## src/rtl/pipe_hazard_ctrl_if.sv

```systemverilog
// Decode-side hazard bundle: decode entry, flush and advance enable in; stall, forwarding selects,
// per-stage valid and stall counter out. Purely wires; no latency, no backpressure of its own.
interface pipe_hazard_ctrl_if #(
    parameter int REGFILE_ADDR_WIDTH = 5,
    parameter int NUM_STAGES         = 3,
    parameter int COUNT_WIDTH        = 16
);
    localparam int SEL_W = $clog2(NUM_STAGES + 1);

    logic                          en;
    logic                          id_valid;
    logic [REGFILE_ADDR_WIDTH-1:0] id_R1_addr;
    logic                          id_R1_used;
    logic [REGFILE_ADDR_WIDTH-1:0] id_R2_addr;
    logic                          id_R2_used;
    logic [REGFILE_ADDR_WIDTH-1:0] id_WR_addr;
    logic                          id_WR_en;
    logic                          id_is_load;
    logic                          flush;
    logic                          stall;
    logic [SEL_W-1:0]              fwd_sel_R1;
    logic [SEL_W-1:0]              fwd_sel_R2;
    logic [NUM_STAGES-1:0]         stage_valid;
    logic [COUNT_WIDTH-1:0]        stall_count;

    modport master (
        output en, id_valid, id_R1_addr, id_R1_used, id_R2_addr, id_R2_used,
               id_WR_addr, id_WR_en, id_is_load, flush,
        input  stall, fwd_sel_R1, fwd_sel_R2, stage_valid, stall_count
    );

    modport slave (
        input  en, id_valid, id_R1_addr, id_R1_used, id_R2_addr, id_R2_used,
               id_WR_addr, id_WR_en, id_is_load, flush,
        output stall, fwd_sel_R1, fwd_sel_R2, stage_valid, stall_count
    );
endinterface

```

## src/rtl/pipe_hazard_ctrl.sv

```systemverilog
// Hazard/forwarding controller: combinational stall and forwarding selects from tracked stages.
// Stage state advances one step per en cycle; en=0 freezes everything; stall injects a bubble into ex.
module pipe_hazard_ctrl #(
    parameter int REGFILE_ADDR_WIDTH = 5,
    parameter int NUM_STAGES         = 3,
    parameter int LOAD_READY_STAGE   = 2,
    parameter int ZERO_REG_HARDWIRED = 1,
    parameter int COUNT_WIDTH        = 16
) (
    input logic             clk,
    input logic             reset,
    pipe_hazard_ctrl_if.slave bus
);
    localparam int SEL_W = $clog2(NUM_STAGES + 1);

    typedef struct packed {
        logic                          vld;
        logic                          wr_en;
        logic [REGFILE_ADDR_WIDTH-1:0] wr_addr;
        logic                          is_load;
    } stage_t;

    stage_t [NUM_STAGES-1:0] stage_q, stage_d;
    logic [COUNT_WIDTH-1:0]  cnt_q, cnt_d;

    logic [SEL_W-1:0] sel1, sel2;
    logic             haz1, haz2;
    logic             stall_w;
    logic             issue;

    function automatic logic hit(input stage_t s, input logic used,
                                 input logic [REGFILE_ADDR_WIDTH-1:0] a);
        return used && s.vld && s.wr_en && (s.wr_addr == a) &&
               !((ZERO_REG_HARDWIRED != 0) && (a == '0));
    endfunction

    // Scan oldest to youngest so the youngest matching stage overwrites earlier hits.
    always_comb begin
        sel1 = '0;
        sel2 = '0;
        haz1 = 1'b0;
        haz2 = 1'b0;
        for (int i = NUM_STAGES - 1; i >= 0; i--) begin
            if (hit(stage_q[i], bus.id_R1_used, bus.id_R1_addr)) begin
                sel1 = SEL_W'(i + 1);
                haz1 = stage_q[i].is_load && (i < LOAD_READY_STAGE);
            end
            if (hit(stage_q[i], bus.id_R2_used, bus.id_R2_addr)) begin
                sel2 = SEL_W'(i + 1);
                haz2 = stage_q[i].is_load && (i < LOAD_READY_STAGE);
            end
        end
    end

    assign stall_w = bus.id_valid && (haz1 || haz2) && !bus.flush;
    assign issue   = bus.id_valid && !stall_w && !bus.flush;

    always_comb begin
        stage_d = stage_q;
        cnt_d   = cnt_q;
        if (bus.en) begin
            for (int i = 1; i < NUM_STAGES; i++) begin
                stage_d[i] = stage_q[i-1];
            end
            stage_d[0] = '0;
            if (issue) begin
                stage_d[0].vld     = 1'b1;
                stage_d[0].wr_en   = bus.id_WR_en;
                stage_d[0].wr_addr = bus.id_WR_addr;
                stage_d[0].is_load = bus.id_is_load;
            end
            if (stall_w && (cnt_q != '1)) begin
                cnt_d = cnt_q + 1'b1;
            end
        end
    end

    always_ff @(posedge clk or posedge reset) begin
        if (reset) begin
            stage_q <= '0;
            cnt_q   <= '0;
        end else begin
            stage_q <= stage_d;
            cnt_q   <= cnt_d;
        end
    end

    always_comb begin
        bus.stage_valid = '0;
        for (int i = 0; i < NUM_STAGES; i++) begin
            bus.stage_valid[i] = stage_q[i].vld;
        end
    end

    assign bus.stall       = stall_w;
    assign bus.fwd_sel_R1  = sel1;
    assign bus.fwd_sel_R2  = sel2;
    assign bus.stall_count = cnt_q;
endmodule

```

## src/flat_wrapper.sv

```systemverilog
// flat-port wrapper written by rule: the top's interface ports become plain ports
module pipe_hazard_ctrl_flat 
#(
    parameter int REGFILE_ADDR_WIDTH = 5,
    parameter int NUM_STAGES         = 3,
    parameter int LOAD_READY_STAGE   = 2,
    parameter int ZERO_REG_HARDWIRED = 1,
    parameter int COUNT_WIDTH        = 16
)
  (clk, reset, bus_en, bus_id_valid, bus_id_R1_addr, bus_id_R1_used, bus_id_R2_addr, bus_id_R2_used, bus_id_WR_addr, bus_id_WR_en, bus_id_is_load, bus_flush, bus_stall, bus_fwd_sel_R1, bus_fwd_sel_R2, bus_stage_valid, bus_stall_count);
  pipe_hazard_ctrl_if #(.REGFILE_ADDR_WIDTH(REGFILE_ADDR_WIDTH), .NUM_STAGES(NUM_STAGES), .COUNT_WIDTH(COUNT_WIDTH)) bus_i ();
  input logic clk;
  input logic reset;
  input wire logic [$bits(bus_i.en)-1:0] bus_en;
  input wire logic [$bits(bus_i.id_valid)-1:0] bus_id_valid;
  input wire logic [$bits(bus_i.id_R1_addr)-1:0] bus_id_R1_addr;
  input wire logic [$bits(bus_i.id_R1_used)-1:0] bus_id_R1_used;
  input wire logic [$bits(bus_i.id_R2_addr)-1:0] bus_id_R2_addr;
  input wire logic [$bits(bus_i.id_R2_used)-1:0] bus_id_R2_used;
  input wire logic [$bits(bus_i.id_WR_addr)-1:0] bus_id_WR_addr;
  input wire logic [$bits(bus_i.id_WR_en)-1:0] bus_id_WR_en;
  input wire logic [$bits(bus_i.id_is_load)-1:0] bus_id_is_load;
  input wire logic [$bits(bus_i.flush)-1:0] bus_flush;
  output wire logic [$bits(bus_i.stall)-1:0] bus_stall;
  output wire logic [$bits(bus_i.fwd_sel_R1)-1:0] bus_fwd_sel_R1;
  output wire logic [$bits(bus_i.fwd_sel_R2)-1:0] bus_fwd_sel_R2;
  output wire logic [$bits(bus_i.stage_valid)-1:0] bus_stage_valid;
  output wire logic [$bits(bus_i.stall_count)-1:0] bus_stall_count;
  assign bus_i.en = bus_en;
  assign bus_i.id_valid = bus_id_valid;
  assign bus_i.id_R1_addr = bus_id_R1_addr;
  assign bus_i.id_R1_used = bus_id_R1_used;
  assign bus_i.id_R2_addr = bus_id_R2_addr;
  assign bus_i.id_R2_used = bus_id_R2_used;
  assign bus_i.id_WR_addr = bus_id_WR_addr;
  assign bus_i.id_WR_en = bus_id_WR_en;
  assign bus_i.id_is_load = bus_id_is_load;
  assign bus_i.flush = bus_flush;
  assign bus_stall = bus_i.stall;
  assign bus_fwd_sel_R1 = bus_i.fwd_sel_R1;
  assign bus_fwd_sel_R2 = bus_i.fwd_sel_R2;
  assign bus_stage_valid = bus_i.stage_valid;
  assign bus_stall_count = bus_i.stall_count;
  pipe_hazard_ctrl #(.REGFILE_ADDR_WIDTH(REGFILE_ADDR_WIDTH), .NUM_STAGES(NUM_STAGES), .LOAD_READY_STAGE(LOAD_READY_STAGE), .ZERO_REG_HARDWIRED(ZERO_REG_HARDWIRED), .COUNT_WIDTH(COUNT_WIDTH)) u_core (.clk(clk), .reset(reset), .bus(bus_i));
endmodule
```

## config.mk

```make
export PLATFORM = asap7
export DESIGN_NAME = pipe_hazard_ctrl_flat
export DESIGN_NICKNAME = d
export VERILOG_FILES = /design/src/rtl/pipe_hazard_ctrl_if.sv /design/src/rtl/pipe_hazard_ctrl.sv /design/src/flat_wrapper.sv
export SDC_FILE = /design/constraint.sdc
export NUM_CORES = 1
export LEC_CHECK = 0
export ABC_AREA = 1
export BUFFER_PORTS_ARGS = -buffer_cell BUFx2_ASAP7_75t_R
export CAP_MARGIN = 20
export CORE_ASPECT_RATIO = 1.4
export CORE_MARGIN = 1
export CORE_UTILIZATION = 59
export CORNER = BC
export DETAILED_ROUTE_END_ITERATION = 6
export PLACE_DENSITY = 0.82
export SLEW_MARGIN = 20
export SYNTH_ARGS = -nofsm -noshare
export SYNTH_HDL_FRONTEND = slang
export SYNTH_SLANG_ARGS = --single-unit
export TNS_END_PERCENT = 100
```

## constraint.sdc

```tcl
# times in ps, capacitances in fF
create_clock -name clk -period 285 [get_ports clk]
set_input_delay 57 -clock clk [delete_from_list [all_inputs] [get_ports clk]]
set_output_delay 57 -clock clk [all_outputs]
set_load 2 [all_outputs]
```

Word level (Yosys, flattened, before mapping)

Index checks and enable logic that the tools add are counted.
W data, S select, Z words.

Flip-flop bits (word level): 39
Bits of input ports: 24
Output and inout bits: 24
Word-level logic and storage cells: 68

Add/sub/neg operators: 1
Eq/ne operators: 7
Mux-type cells: 11
Reductions and logical operators: 37

Operator list:

| cell                    | count |
|---|---|
| $eq A5 B5 Y1            | 6 |
| $logic_and A1 B1 Y1     | 29 |
| $add A16 B1 Y16 const B | 1 |
| $ne A16 B16 Y1 const B  | 1 |
| $mux W2                 | 6 |
| $logic_not A5 Y1        | 2 |
| $mux W8                 | 1 |
| $logic_not A1 Y1        | 4 |
| $mux W1                 | 4 |
| $reduce_and A2 Y1       | 1 |
| $logic_or A1 B1 Y1      | 1 |

Logic depth before layout (Yosys ltp)

Gate-level depths: netlist (run 1).

Depth after elaboration: 13
Gate-level depth with buffers: 12
Mapped depth without buffers: 10

Least setup slack after synthesis (run 1)

Ideal clock, no wire load.

Path kind: input port to flip-flop
Start point: input port bus_id_R1_addr[1]
End point: register u_core.cnt_q[0] (netlist: u_core.bus.stall_count[0])
Library setup time: 15.0 ps
Data arrival time: 221.1 ps
Required time: 270.0 ps
Setup slack: 48.9 ps
Stages: 11
Path buffers: 2
Cell sequence: BUFx4f > NOR2x1 > INVx1 > NOR2x2 > NOR2x1 > NAND3x1 > OAI21x1 > OAI21x1 > BUFx12f > NOR3x1 > NOR2x2

Word-level cells in the longest chain between the ends: 10
Elaborated cells between the ends (all ways): 15
Classes of those cells: eq/ne (2); mux (2); reduce/logical (11)

Ends and longest elaborated chain:

| element                                                        | RTL line                                       | source |
|---|---|---|
| start: declaration                                             | flat_wrapper.sv:16                             | `input wire logic [$bits(bus_i.id_R1_addr)-1:0] bus_id_R1_addr;` |
| $eq A5 B5 Y1 / $logic_not A5 Y1 (equally long branches)        | pipe_hazard_ctrl.sv:33, pipe_hazard_ctrl.sv:34 |  |
| $logic_and A1 B1 Y1 / $logic_not A1 Y1 (equally long branches) | pipe_hazard_ctrl.sv:33, pipe_hazard_ctrl.sv:34 |  |
| $logic_and A1 B1 Y1                                            | pipe_hazard_ctrl.sv:33                         | `return used && s.vld && s.wr_en && (s.wr_addr == a) &&` |
| $mux W1                                                        | pipe_hazard_ctrl.sv:44                         | `if (hit(stage_q[i], bus.id_R1_used, bus.id_R1_addr)) begin` |
| $mux W1 (*)                                                    | pipe_hazard_ctrl.sv:44                         |  |
| $logic_or A1 B1 Y1 (*)                                         | pipe_hazard_ctrl.sv:55                         | `assign stall_w = bus.id_valid && (haz1 \|\| haz2) && !bus.flush;` |
| $logic_and A1 B1 Y1 (*) (2 in a row)                           | pipe_hazard_ctrl.sv:55                         |  |
| $logic_and A1 B1 Y1 (*)                                        | pipe_hazard_ctrl.sv:72                         | `if (stall_w && (cnt_q != '1)) begin` |
| $reduce_and A2 Y1 (no source line) (*)                         | n/a                                            |  |
| end signal: assignment                                         | pipe_hazard_ctrl.sv:84                         | `cnt_q <= cnt_d;` |
| end: declaration                                               | pipe_hazard_ctrl.sv:24                         | `logic [COUNT_WIDTH-1:0] cnt_q, cnt_d;` |

Mark *: on every way between the ends. The rest lies on a longest branch, timed or not.
A chain may end at the register's enable or synchronous reset.

Worst setup path after layout (run 1)

Start point: register u_core.stage_q[6] (netlist name)
End point: output port bus_stall

Word-level cells in the longest chain between the ends: 7
Elaborated cells between the ends (all ways): 11
Classes of those cells: mux (2); reduce/logical (9)

Ends and longest elaborated chain:

| element                              | RTL line                                       | source |
|---|---|---|
| start: declaration                   | pipe_hazard_ctrl.sv:23                         | `stage_t [NUM_STAGES-1:0] stage_q, stage_d;` |
| start signal: assignment             | pipe_hazard_ctrl.sv:83                         | `stage_q <= stage_d;` |
| $logic_and A1 B1 Y1 (3 in a row)     | pipe_hazard_ctrl.sv:33                         |  |
| $mux W1 (on tied branches)           | pipe_hazard_ctrl.sv:44, pipe_hazard_ctrl.sv:48 |  |
| $logic_or A1 B1 Y1 (*)               | pipe_hazard_ctrl.sv:55                         |  |
| $logic_and A1 B1 Y1 (*) (2 in a row) | pipe_hazard_ctrl.sv:55                         |  |
| end: declaration                     | flat_wrapper.sv:24                             | `output wire logic [$bits(bus_i.stall)-1:0] bus_stall;` |

Marks and branches as above.

==> metrics.md, run 1 <==
| Metric | Value |
|---|---|
| Setup_tns | `0 ps` |
| Vias | `3147` |
| Status | `finished, final reports clean` |
| Pins Over Slew Limit | `0` |
| HP Class | `input pin to flop` |
| Core area | `83.98 µm²` |
| Synth top area cells | `DFFASRHQNx1 (29%), XOR2x2 (9.1%), XNOR2x2 (7.9%), NOR2x1 (7.4%), NAND2x1 (6.0%)` |
| Synth cell types | `32` |
| IO Pins | `48` |
| Biggest cell delay along the critical path | `55 ps` |
| Gr usage total | `8.690%` |
| Via density | `5.893` |
| Final Wtd Congestion | `0.5861` |
| Starting DRT DRC Count | `44` |
| Number of global-route vias before repair | `3099` |
| VDD IR max | `2.872 mV` |
| Most used DFF post-synth | `DFFASRHQNx1` |
| Synth-to-Final Area Change | `15.68%` |
| CTS tree | `done` |
| Wirelength per Cell | `1.627 µm` |
| Worst hold slack | `23.39 ps` |
| Placed Area | `56.40 µm²` |
| GRT Residual Overflow | `0` |
| Synth Register Bits | `39` |
| Ys async rst share | `100.0%` |
| WL M4 | `62 µm` |
| Worst skew pair latency | `42 ps` |
| Critical path fanouts, max | `4` |
| Commonest non-fill, non-tap cell in the layout | `BUFx2` |
| Leakage | `33.44 nW` |
| Synth warn | `1` |
| Final net count | `477` |
| # DRC | `0` |
| Ratio of cells with drive above 1 in the final layout | `37.22%` |
| Routed WL | `869 µm` |
| Most frequent cells in the layout | `BUFx2 (46), INVx1 (45), NOR2x1 (43), DFFASRHQNx1 (39), TIEHIx1 (39)` |
| Area fraction of the dominant cell type after synthesis | `29.06%` |
| Starting density of the core | `60.57%` |
| Root buf cell | `BUFx4` |
| Crit path buffers/inverters | `1` |
| Post-Syn Instances | `365` |
| # diodes | `0` |
| Highest clock rate | `3589 MHz` |
| Total CTS buffers | `5` |
| H-tree Lvls | `2` |
| RSZ-0062 raised after global routing | `yes` |
| Bufs on Longest Clock Path | `2` |
| I/O Buffers | `47` |
| Finished Cell Area | `58.84 µm²` |
| CTS sink cnt | `39` |
| Slew HR | `63.30%` |
| Worst-margin pin slew | `117.4 ps` |
| First-pass GRT wire length | `1.425 mm` |
| WL M2 | `282 µm` |
| CP arrival | `222 ps` |
| Max Cap Viol | `0` |
| Pin count of the biggest net entering global routing | `40` |
| # fillers | `448` |
| CP startpoint kind | `flop` |
| Crit. End Element | `primary output` |
| Final hold vios | `0` |
| Synth area leader | `DFFASRHQNx1` |
| Die area | `127.9 µm²` |
| Die Width | `9.847 µm` |
| Rows | `40` |
| Post-route ant nets | `0` |
| Clock transition at the registers of the reported paths | `19 ps` |
| Top Family by Delay on Critical Path | `simple AND/OR/NAND/NOR gates` |
| DPL Wire Length | `698.4 µm` |
| Final period util | `97.77%` |
| Post-Syn Area | `50.87 µm²` |
| Final setup vio count | `0` |
| Pre-Repair DR Iteration Count | `3` |
| Worst EP required | `228 ps` |
| CP Cell Sequence | `NOR2x1, NAND2x1, NOR2x1, NAND2x2, NOR2x2, OAI21x1, OA211x2, BUFx3` |
| Mean Syn Cell Area | `0.1394 µm²` |
| Minimum clock period | `278.6 ps` |
| WS Path Type | `flop to primary output` |
| Slowest cell on crit path | `DFFASRHQNx1` |
| Die Span Y | `12.99 µm` |
| M3 WL post-DR | `491 µm` |
| Hold buffer count at CTS | `0` |
| Power Dens Cells | `8080 mW/mm²` |
| Worst Skew | `2.747 ps` |
| Most frequent CP cell | `NOR2x1` |
| Post-synthesis sequential area ratio | `29.06%` |
synthesized netlist by cell type, types with 2 or more instances:
library cell   n
NAND2x2        7
AO21x1        10
OR5x1          2
AND2x2         9
AOI21x1       24
AOI22x1        2
BUFx6f         6
NOR2x2        17
DFFASRHQNx1   39
INVx1         45
OAI21x1       16
NAND2x1       35
NOR3x2         2
OA21x2         2
BUFx2          8
NOR2x1        43
XNOR2x2       25
XOR2x2        29
OR4x1          3
NOR3x1        18
NAND3x1        5
INVx2          4
BUFx4f         5
cells by family after synthesis:
family	synth area share, %
AND/OR/NAND/NOR	32.24
XOR/XNOR	17.37
flip-flops	29.06
AO/OA/AOI/OAI	12.38
buffers and inverters	8.856
other	0.08598
per-layer routing:
metal / vias to the layer above / GRT usage (%) / share of wire (%)
M1: 1259 / - / -
M2: 1702 / 16.70 / 32
M3: 152 / 20.52 / 57
M4: 32 / 1.988 / 7.1
M5: 2 / 2.652 / 3.8
M6: 0 / 0 / 0
M7: - / 0 / 0
per-stage QoR:
stage	util, %	setup slack (ps)	std cells	power (mW)
CTS	69.43	0.2817	528	0.4760
detailed placement	67.15	28.62	514	0.2895
global route	70.07	-2.969	534	0.4887
floorplan	-	48.90	403	0.2761
finish	70.07	6.360	534	0.4755
global placement	67.15	29.53	514	0.2882
cell type report:
type | instances | area, µm² | share of cell area (%)
multi-input cells | 256 | 31.54 | 53.59
flip-flops and latches | 39 | 14.78 | 25.12
repair buffers | 63 | 5.074 | 8.622
well taps | 80 | 2.333 | 3.964
inverters | 49 | 2.202 | 3.741
tie cells | 39 | 1.706 | 2.899
clock buffers | 8 | 1.210 | 2.056
tightest hold or removal path, cell delays in order:
cell and delay (ps):
BUFx2 10, INVx1 6, OAI21x1 6
worst paths after layout:
kind,slack (ps),cells after the start,end,start
min in group asynchronous,37,3,u_core.bus.stall_count[5],reset
min,23,3,u_core.stage_q[6],bus_id_WR_en
max in group asynchronous,219,3,u_core.stage_q[9],reset
max reg2reg,35,9,u_core.bus.stall_count[6],u_core.bus.stall_count[0]
max,6,8,bus_stall,u_core.stage_q[6]
min reg2reg,44,1,u_core.stage_q[22],u_core.stage_q[22]
state kept, by name, summed over array words and instances, names as in the netlist:
register,cells
u_core.bus.stall_count,16
u_core.bus.stage_valid,3
u_core.stage_q,20
power breakdown:
part	internal, mW	switching (mW)	total, mW
clock	0.113	0.0714	0.184
sequential	0.141	0.0155	0.156
combinational	0.0691	0.0659	0.135
repair_timing:
item | in CTS | in global routing
gates resized for setup | 0 | 1
setup endpoints to repair | 1 | 1
pin swaps | 3 | 6
setup buffers | 6 | 6
Note: power is estimated with default switching activity, not from simulation.
==> run 2: changes to the inputs <==
--- a/config.mk
+++ b/config.mk
@@ -6,13 +6,14 @@
 export NUM_CORES = 1
 export LEC_CHECK = 0
 export ABC_AREA = 1
-export BUFFER_PORTS_ARGS = -buffer_cell BUFx2_ASAP7_75t_R
 export CAP_MARGIN = 20
 export CORE_ASPECT_RATIO = 1.4
 export CORE_MARGIN = 1
-export CORE_UTILIZATION = 59
+export CORE_UTILIZATION = 64
 export CORNER = BC
+export CTS_CLUSTER_SIZE = 10
 export DETAILED_ROUTE_END_ITERATION = 6
+export DONT_BUFFER_PORTS = 1
 export PLACE_DENSITY = 0.82
 export SLEW_MARGIN = 20
 export SYNTH_ARGS = -nofsm -noshare
==> run 2 against run 1 <==
  * Non-clock buffer count shrank 59
  * Global-route usage grew 0.80 points
  * Core utilization shrank 0.34 points
  * First-iteration DRC count grew 23%
  * Critical path depth shrank 2
  * Die area shrank 6.4%
  * Worst setup slack gained 3.4 ps
  * Largest cell class unchanged
==> metrics.md, run 2 (synthesis gave the netlist of run 1 again) <==
| Metric | Value |
|---|---|
| Top reg by flops | `u_core.stage_q` |
| Max Cap Viol | `0` |
| # fillers | `421` |
| Setup WS post-layout | `9.801 ps` |
| Cts repair resizes | `0` |
| Leakage | `28.67 nW` |
| Commonest non-fill, non-tap cell in the layout | `INVx1` |
| R2r endpoint | `u_core.bus.stall_count[5]` |
| # diodes | `0` |
| HP Class | `input pin to flop` |
| Hold buffer count at CTS | `0` |
| CTS tree | `done` |
| Via density | `6.331` |
| Final period util | `96.56%` |
| Global route hottest layer | `M3` |
| Biggest cell delay along the critical path | `64 ps` |
| Gr usage total | `9.488%` |
| Pint | `0.2636 mW` |
| CP arrival | `218 ps` |
| CP Cell Sequence | `XOR2x2, NAND2x2, NOR2x2, NAND3x1, OAI21x1, OA211x2` |
| Number of global-route vias before repair | `2833` |
| Synth-to-Final Area Change | `5.559%` |
| Crit. End Element | `primary output` |
| Routing usage on M2 | `18.02%` |
| Vias | `2982` |
| Worst-case reg-to-reg path depth | `9` |
| Routed WL | `869 µm` |
| Die area | `119.6 µm²` |
| Core area | `77.01 µm²` |
| Pre-Repair DR Iteration Count | `3` |
| Pins Over Slew Limit | `0` |
| Crit path buffers/inverters | `0` |
| VDD IR max | `2.726 mV` |
| Status | `finished, final reports clean` |
| Psw | `0.1407 mW` |
| RSZ-0062 raised after global routing | `no` |
| M4 Use GR | `3.141%` |
| Top Family by Delay on Critical Path | `flip-flops` |
| Bufs on Longest Clock Path | `2` |
| GRT Residual Overflow | `0` |
| # DRC | `0` |
| R2R setup slack | `34 ps` |
| Worst Hold Launch | `bus_en` |
| Clock network power share | `34.1%` |
| Starting DRT DRC Count | `54` |
| WS Path Type | `flop to primary output` |
| Switch share | `34.79%` |
| Post-route ant nets | `0` |
| Ratio of cells with drive above 1 in the final layout | `27.85%` |
| Slew HR | `62.93%` |
| Rows | `38` |
| Worst Skew | `3.917 ps` |
| WHS Endpoint | `u_core.bus.stage_valid[0]` |
| Sequential share of power | `39.0%` |
| Power Dens Cells | `7530 mW/mm²` |
| Highest clock rate | `3634 MHz` |
| Critical path fanouts, max | `5` |
| Largest register FFs | `20` |
| Hold Path Depth | `1` |
| H-tree Lvls | `2` |
| Setup_tns | `0 ps` |
| Final hold vios | `0` |
| CTS sink cnt | `39` |
| Logic gate share of total power | `26.9%` |
| Die Width | `9.534 µm` |
| Wirelength per Cell | `1.845 µm` |
| Die Span Y | `12.55 µm` |
| Final setup vio count | `0` |
| Worst-margin pin slew | `118.6 ps` |
| Worst EP required | `228 ps` |
| Final net count | `418` |
| Pin count of the biggest net entering global routing | `28` |
| Clock transition at the registers of the reported paths | `28 ps` |
| Most frequent cells in the layout | `INVx1 (45), NOR2x1 (43), DFFASRHQNx1 (39), TIEHIx1 (39), NAND2x1 (35)` |
| First-pass GRT wire length | `1.415 mm` |
| Worst skew pair latency | `41 ps` |
| Crit Reg-Reg Startpoint | `u_core.bus.stall_count[0]` |
| Minimum clock period | `275.2 ps` |
| GR Util M3 | `21.02%` |
| Root buf cell | `BUFx2` |
| Final Wtd Congestion | `0.5455` |
| Slowest cell on crit path | `DFFASRHQNx1` |
| Starting density of the core | `66.05%` |
| IO Pins | `48` |
| DPL Wire Length | `698.2 µm` |
| Setup WS pre-CTS | `40.20 ps` |
| I/O Buffers | `0` |
| CP startpoint kind | `flop` |
| Total CTS buffers | `5` |
-- run 2: cell count changes in the layout (fill, tap and decap cells not counted) --
| cell | before | now |
|---|---|---|
| BUFx6f | 4 | 1 |
| BUFx2 | 46 | 5 |
| BUFx3 | 13 | 3 |
| INVx3 | 0 | 1 |
| BUFx4 | 5 | 0 |
| BUFx12 | 3 | 1 |
| BUFx8 | 0 | 1 |
-- run 2: metal layers --
layer | wire, µm | vias to the layer above | share of wire (%)
M2 | 274 | 1673 | 32
M7 | 0 | - | 0
M1 | - | 1141 | -
M5 | 41 | 0 | 4.7
M3 | 486 | 133 | 56
M6 | 0 | 0 | 0
M4 | 67 | 35 | 7.7
-- run 2: worst max-delay path by stage --
stage | slack, ps | cells after the start | end | from
2_1_floorplan | 49 | 11 | u_core.bus.stall_count[0] | bus_id_R1_addr[1]
3_3_place_gp | 42 | 9 | u_core.bus.stall_count[4] | u_core.bus.stall_count[0]
3_5_place_dp | 40 | 9 | u_core.bus.stall_count[4] | u_core.bus.stall_count[0]
4_1_cts | 7 | 7 | bus_stall | u_core.bus.stage_valid[0]
5_1_grt | 0.5 | 6 | bus_stall | u_core.stage_q[5]
6_report | 10 | 6 | bus_stall | u_core.stage_q[1]
-- run 2: timing repair --
action | CTS | global route
endpoints found under the setup margin | 0 | 1
hold endpoints to repair | 0 | 0
setup buffers | 0 | 1
-- run 2: layout make-up --
type                       instances  area [µm²]  share of cell area [%]
multi-input combinational        256       31.54                   58.73
clock inverter                     1     0.07290                  0.1358
tap                               76       2.216                   4.127
timing repair buffer               4      0.4082                  0.7603
inverter                          49       2.202                   4.100
tie                               39       1.706                   3.177
sequential                        39       14.78                   27.53
clock buffer                       7      0.7727                   1.439
-- run 2: worst reg2reg max path, delay by kind of cell, from the launching register on --
kind / cells / stage delay (ps)
and+or+nand+nor: 7 / 144
DFF: 1 / 57
AOI/OAI and AO/OA: 1 / 24
buffers and inverters: 1 / 12
-- run 2: metrics by stage --
step	total power, mW	utilization [%]	cells	area [µm²]	hold WS, ps
floorplan	0.2761	-	403	52.53	39.36
global placement	0.2688	68.52	462	52.77	41.85
detailed placement	0.2704	68.52	462	52.77	42.25
CTS	0.4055	69.61	470	53.61	8.753
global route	0.4173	69.73	471	53.70	6.779
finish	0.4043	69.73	471	53.70	11.86
-- run 2: power groups by stage --
stage | registers (mW) | clock network [mW] | logic (mW)
2_1_floorplan | 0.159 | 0 | 0.117
3_3_place_gp | 0.162 | 0 | 0.107
3_5_place_dp | 0.162 | 0 | 0.108
4_1_cts | 0.158 | 0.139 | 0.108
5_1_grt | 0.159 | 0.145 | 0.114
6_report | 0.158 | 0.138 | 0.109
==> run 3: changes to the inputs <==
--- a/config.mk
+++ b/config.mk
@@ -15,6 +15,8 @@
 export DETAILED_ROUTE_END_ITERATION = 6
 export DONT_BUFFER_PORTS = 1
 export PLACE_DENSITY = 0.82
+export RECOVER_POWER = 50
+export SKIP_CTS_REPAIR_TIMING = 1
 export SLEW_MARGIN = 20
 export SYNTH_ARGS = -nofsm -noshare
 export SYNTH_HDL_FRONTEND = slang
==> run 3 against run 2 <==
  * Core utilization about the same
  * Worst setup slack is essentially flat
  * Via count unchanged
  * Sequential share of layout area is essentially flat
  * Clock power hardly changed
  * Maximum frequency stayed put
  * Combinational power about the same
  * Non-clock buffer count unchanged
  * Global-route usage did not move
  * Clock skew stayed put
  * Register-to-register slack is essentially flat
  * First-iteration DRC count unchanged
  * Critical endpoint unchanged
==> metrics.md, run 3 (synthesis gave the netlist of run 1 again) <==
| Metric | Value |
|---|---|
| # diodes | `0` |
| Pin count of the biggest net entering global routing | `28` |
| Wirelength per Cell | `1.845 µm` |
| Minimum clock period | `275.2 ps` |
| FF+latch area | `14.78 µm²` |
| Rows | `38` |
| Starting DRT DRC Count | `54` |
| CTS tree | `done` |
| Placed Area | `52.77 µm²` |
| Ratio of cells with drive above 1 in the final layout | `27.85%` |
| Post-route ant nets | `0` |
| GRT Residual Overflow | `0` |
| Pint | `0.2635 mW` |
| Total CTS buffers | `5` |
| Number of global-route vias before repair | `2833` |
| Power Dens Cells | `7529 mW/mm²` |
| Final core utilization | `69.71%` |
| Setup_tns | `0 ps` |
| Worst EP required | `228 ps` |
| CP Cell Sequence | `XOR2x2, NAND2x2, NOR2x2, NAND3x1, OAI21x1, OA211x2` |
| Final Wtd Congestion | `0.5455` |
| Top reg by flops | `u_core.stage_q` |
| Multi-input logic area | `31.54 µm²` |
| Worst hold slack | `11.86 ps` |
| DPL Wire Length | `698.2 µm` |
| Gr usage total | `9.488%` |
| Pre-Repair DR Iteration Count | `3` |
| # fillers | `420` |
| Most frequent cells in the layout | `INVx1 (45), NOR2x1 (43), DFFASRHQNx1 (39), TIEHIx1 (39), NAND2x1 (35)` |
| Final hold vios | `0` |
| Via density | `6.331` |
| Worst skew pair latency | `41 ps` |
| Highest clock rate | `3634 MHz` |
| Pins Over Slew Limit | `0` |
| Slew HR | `63.17%` |
| Crit. End Element | `primary output` |
| IO Pins | `48` |
| Vias | `2982` |
| CP arrival | `218 ps` |
| I/O Buffers | `0` |
| Critical path fanouts, max | `5` |
| Post-Layout Cell Count | `471` |
| Finished Cell Area | `53.68 µm²` |
| Final net count | `418` |
| Root buf cell | `BUFx2` |
| Status | `finished, final reports clean` |
| First-pass GRT wire length | `1.415 mm` |
| WL M4 | `67 µm` |
| WS Path Type | `flop to primary output` |
| M3 WL post-DR | `486 µm` |
| CP startpoint kind | `flop` |
| Die area | `119.6 µm²` |
| Max Cap Viol | `0` |
| Max Used Layer | `M5` |
| Switch share | `34.80%` |
| Routed WL | `869 µm` |
| Psw | `0.1407 mW` |
| HP Class | `input pin to flop` |
| Final setup vio count | `0` |
| Clock network power share | `34.1%` |
| H-tree Lvls | `2` |
| Final period util | `96.56%` |
| Worst-margin pin slew | `117.9 ps` |
| RSZ-0062 raised after global routing | `no` |
| Biggest cell delay along the critical path | `64 ps` |
| Bufs on Longest Clock Path | `2` |
| Setup WS pre-CTS | `40.20 ps` |
| WL M2 | `274 µm` |
| Core area | `77.01 µm²` |
| Logic gate share of total power | `26.9%` |
| Placed cells | `462` |
| VDD IR max | `2.725 mV` |
| # DRC | `0` |
| Die Span Y | `12.55 µm` |
| Clock transition at the registers of the reported paths | `28 ps` |
| Starting density of the core | `66.05%` |
| Synth-to-Final Area Change | `5.531%` |
| Worst Skew | `3.917 ps` |
| Setup WS post-layout | `9.801 ps` |
| Die Width | `9.534 µm` |
| Pwr Total | `0.4042 mW` |
| Leakage | `28.65 nW` |
| Largest register FFs | `20` |
| Sequential share of power | `39.0%` |
| Slowest cell on crit path | `DFFASRHQNx1` |
| CTS sink cnt | `39` |
| Commonest non-fill, non-tap cell in the layout | `INVx1` |
[run 3: power by group through the flow]
| stage | Clock (mW) | Combinational (mW) | Sequential (mW) |
|---|---|---|---|
| 2_1_floorplan | 0 | 0.117 | 0.159 |
| 3_3_place_gp | 0 | 0.107 | 0.162 |
| 3_5_place_dp | 0 | 0.108 | 0.162 |
| 4_1_cts | 0.139 | 0.108 | 0.158 |
| 5_1_grt | 0.145 | 0.113 | 0.159 |
| 6_report | 0.138 | 0.109 | 0.158 |
[run 3: area by class of cell]
cell class	instances	share of cell area (%)
Sequential cell	39	27.54
Timing Repair Buffer	4	0.7333
Tap cell	76	4.128
Tie cell	39	3.178
Clock buffer	7	1.439
Multi-Input combinational cell	256	58.75
Inverter	49	4.101
Clock inverter	1	0.1358
[run 3: worst max-delay path, delay by kind of cell (launching register included)]
family | cells | cell delay (ps)
flops | 1 | 64
compound gates | 2 | 43
simple gates | 3 | 37
xor+xnor | 1 | 31
[run 3: routing by layer]
metal	vias to the layer above	global-route usage (%)
M2	1673	18.02
M5	0	3.765
M3	133	21.02
M7	-	0
M1	1141	-
M6	0	0
M4	35	3.141
[run 3: worst paths after layout]
path / start / cells past startpoint / slack [ps] / endpoint
hold reg to reg: u_core.stage_q[22] / 1 / 42 / u_core.stage_q[22]
max in group asynchronous: reset / 2 / 175 / u_core.bus.stall_count[13]
hold / removal: bus_en / 1 / 12 / u_core.bus.stage_valid[0]
setup reg to reg: u_core.bus.stall_count[0] / 9 / 34 / u_core.bus.stall_count[5]
min in group asynchronous: reset / 1 / 26 / u_core.bus.stall_count[4]
setup / recovery: u_core.stage_q[1] / 6 / 10 / bus_stall
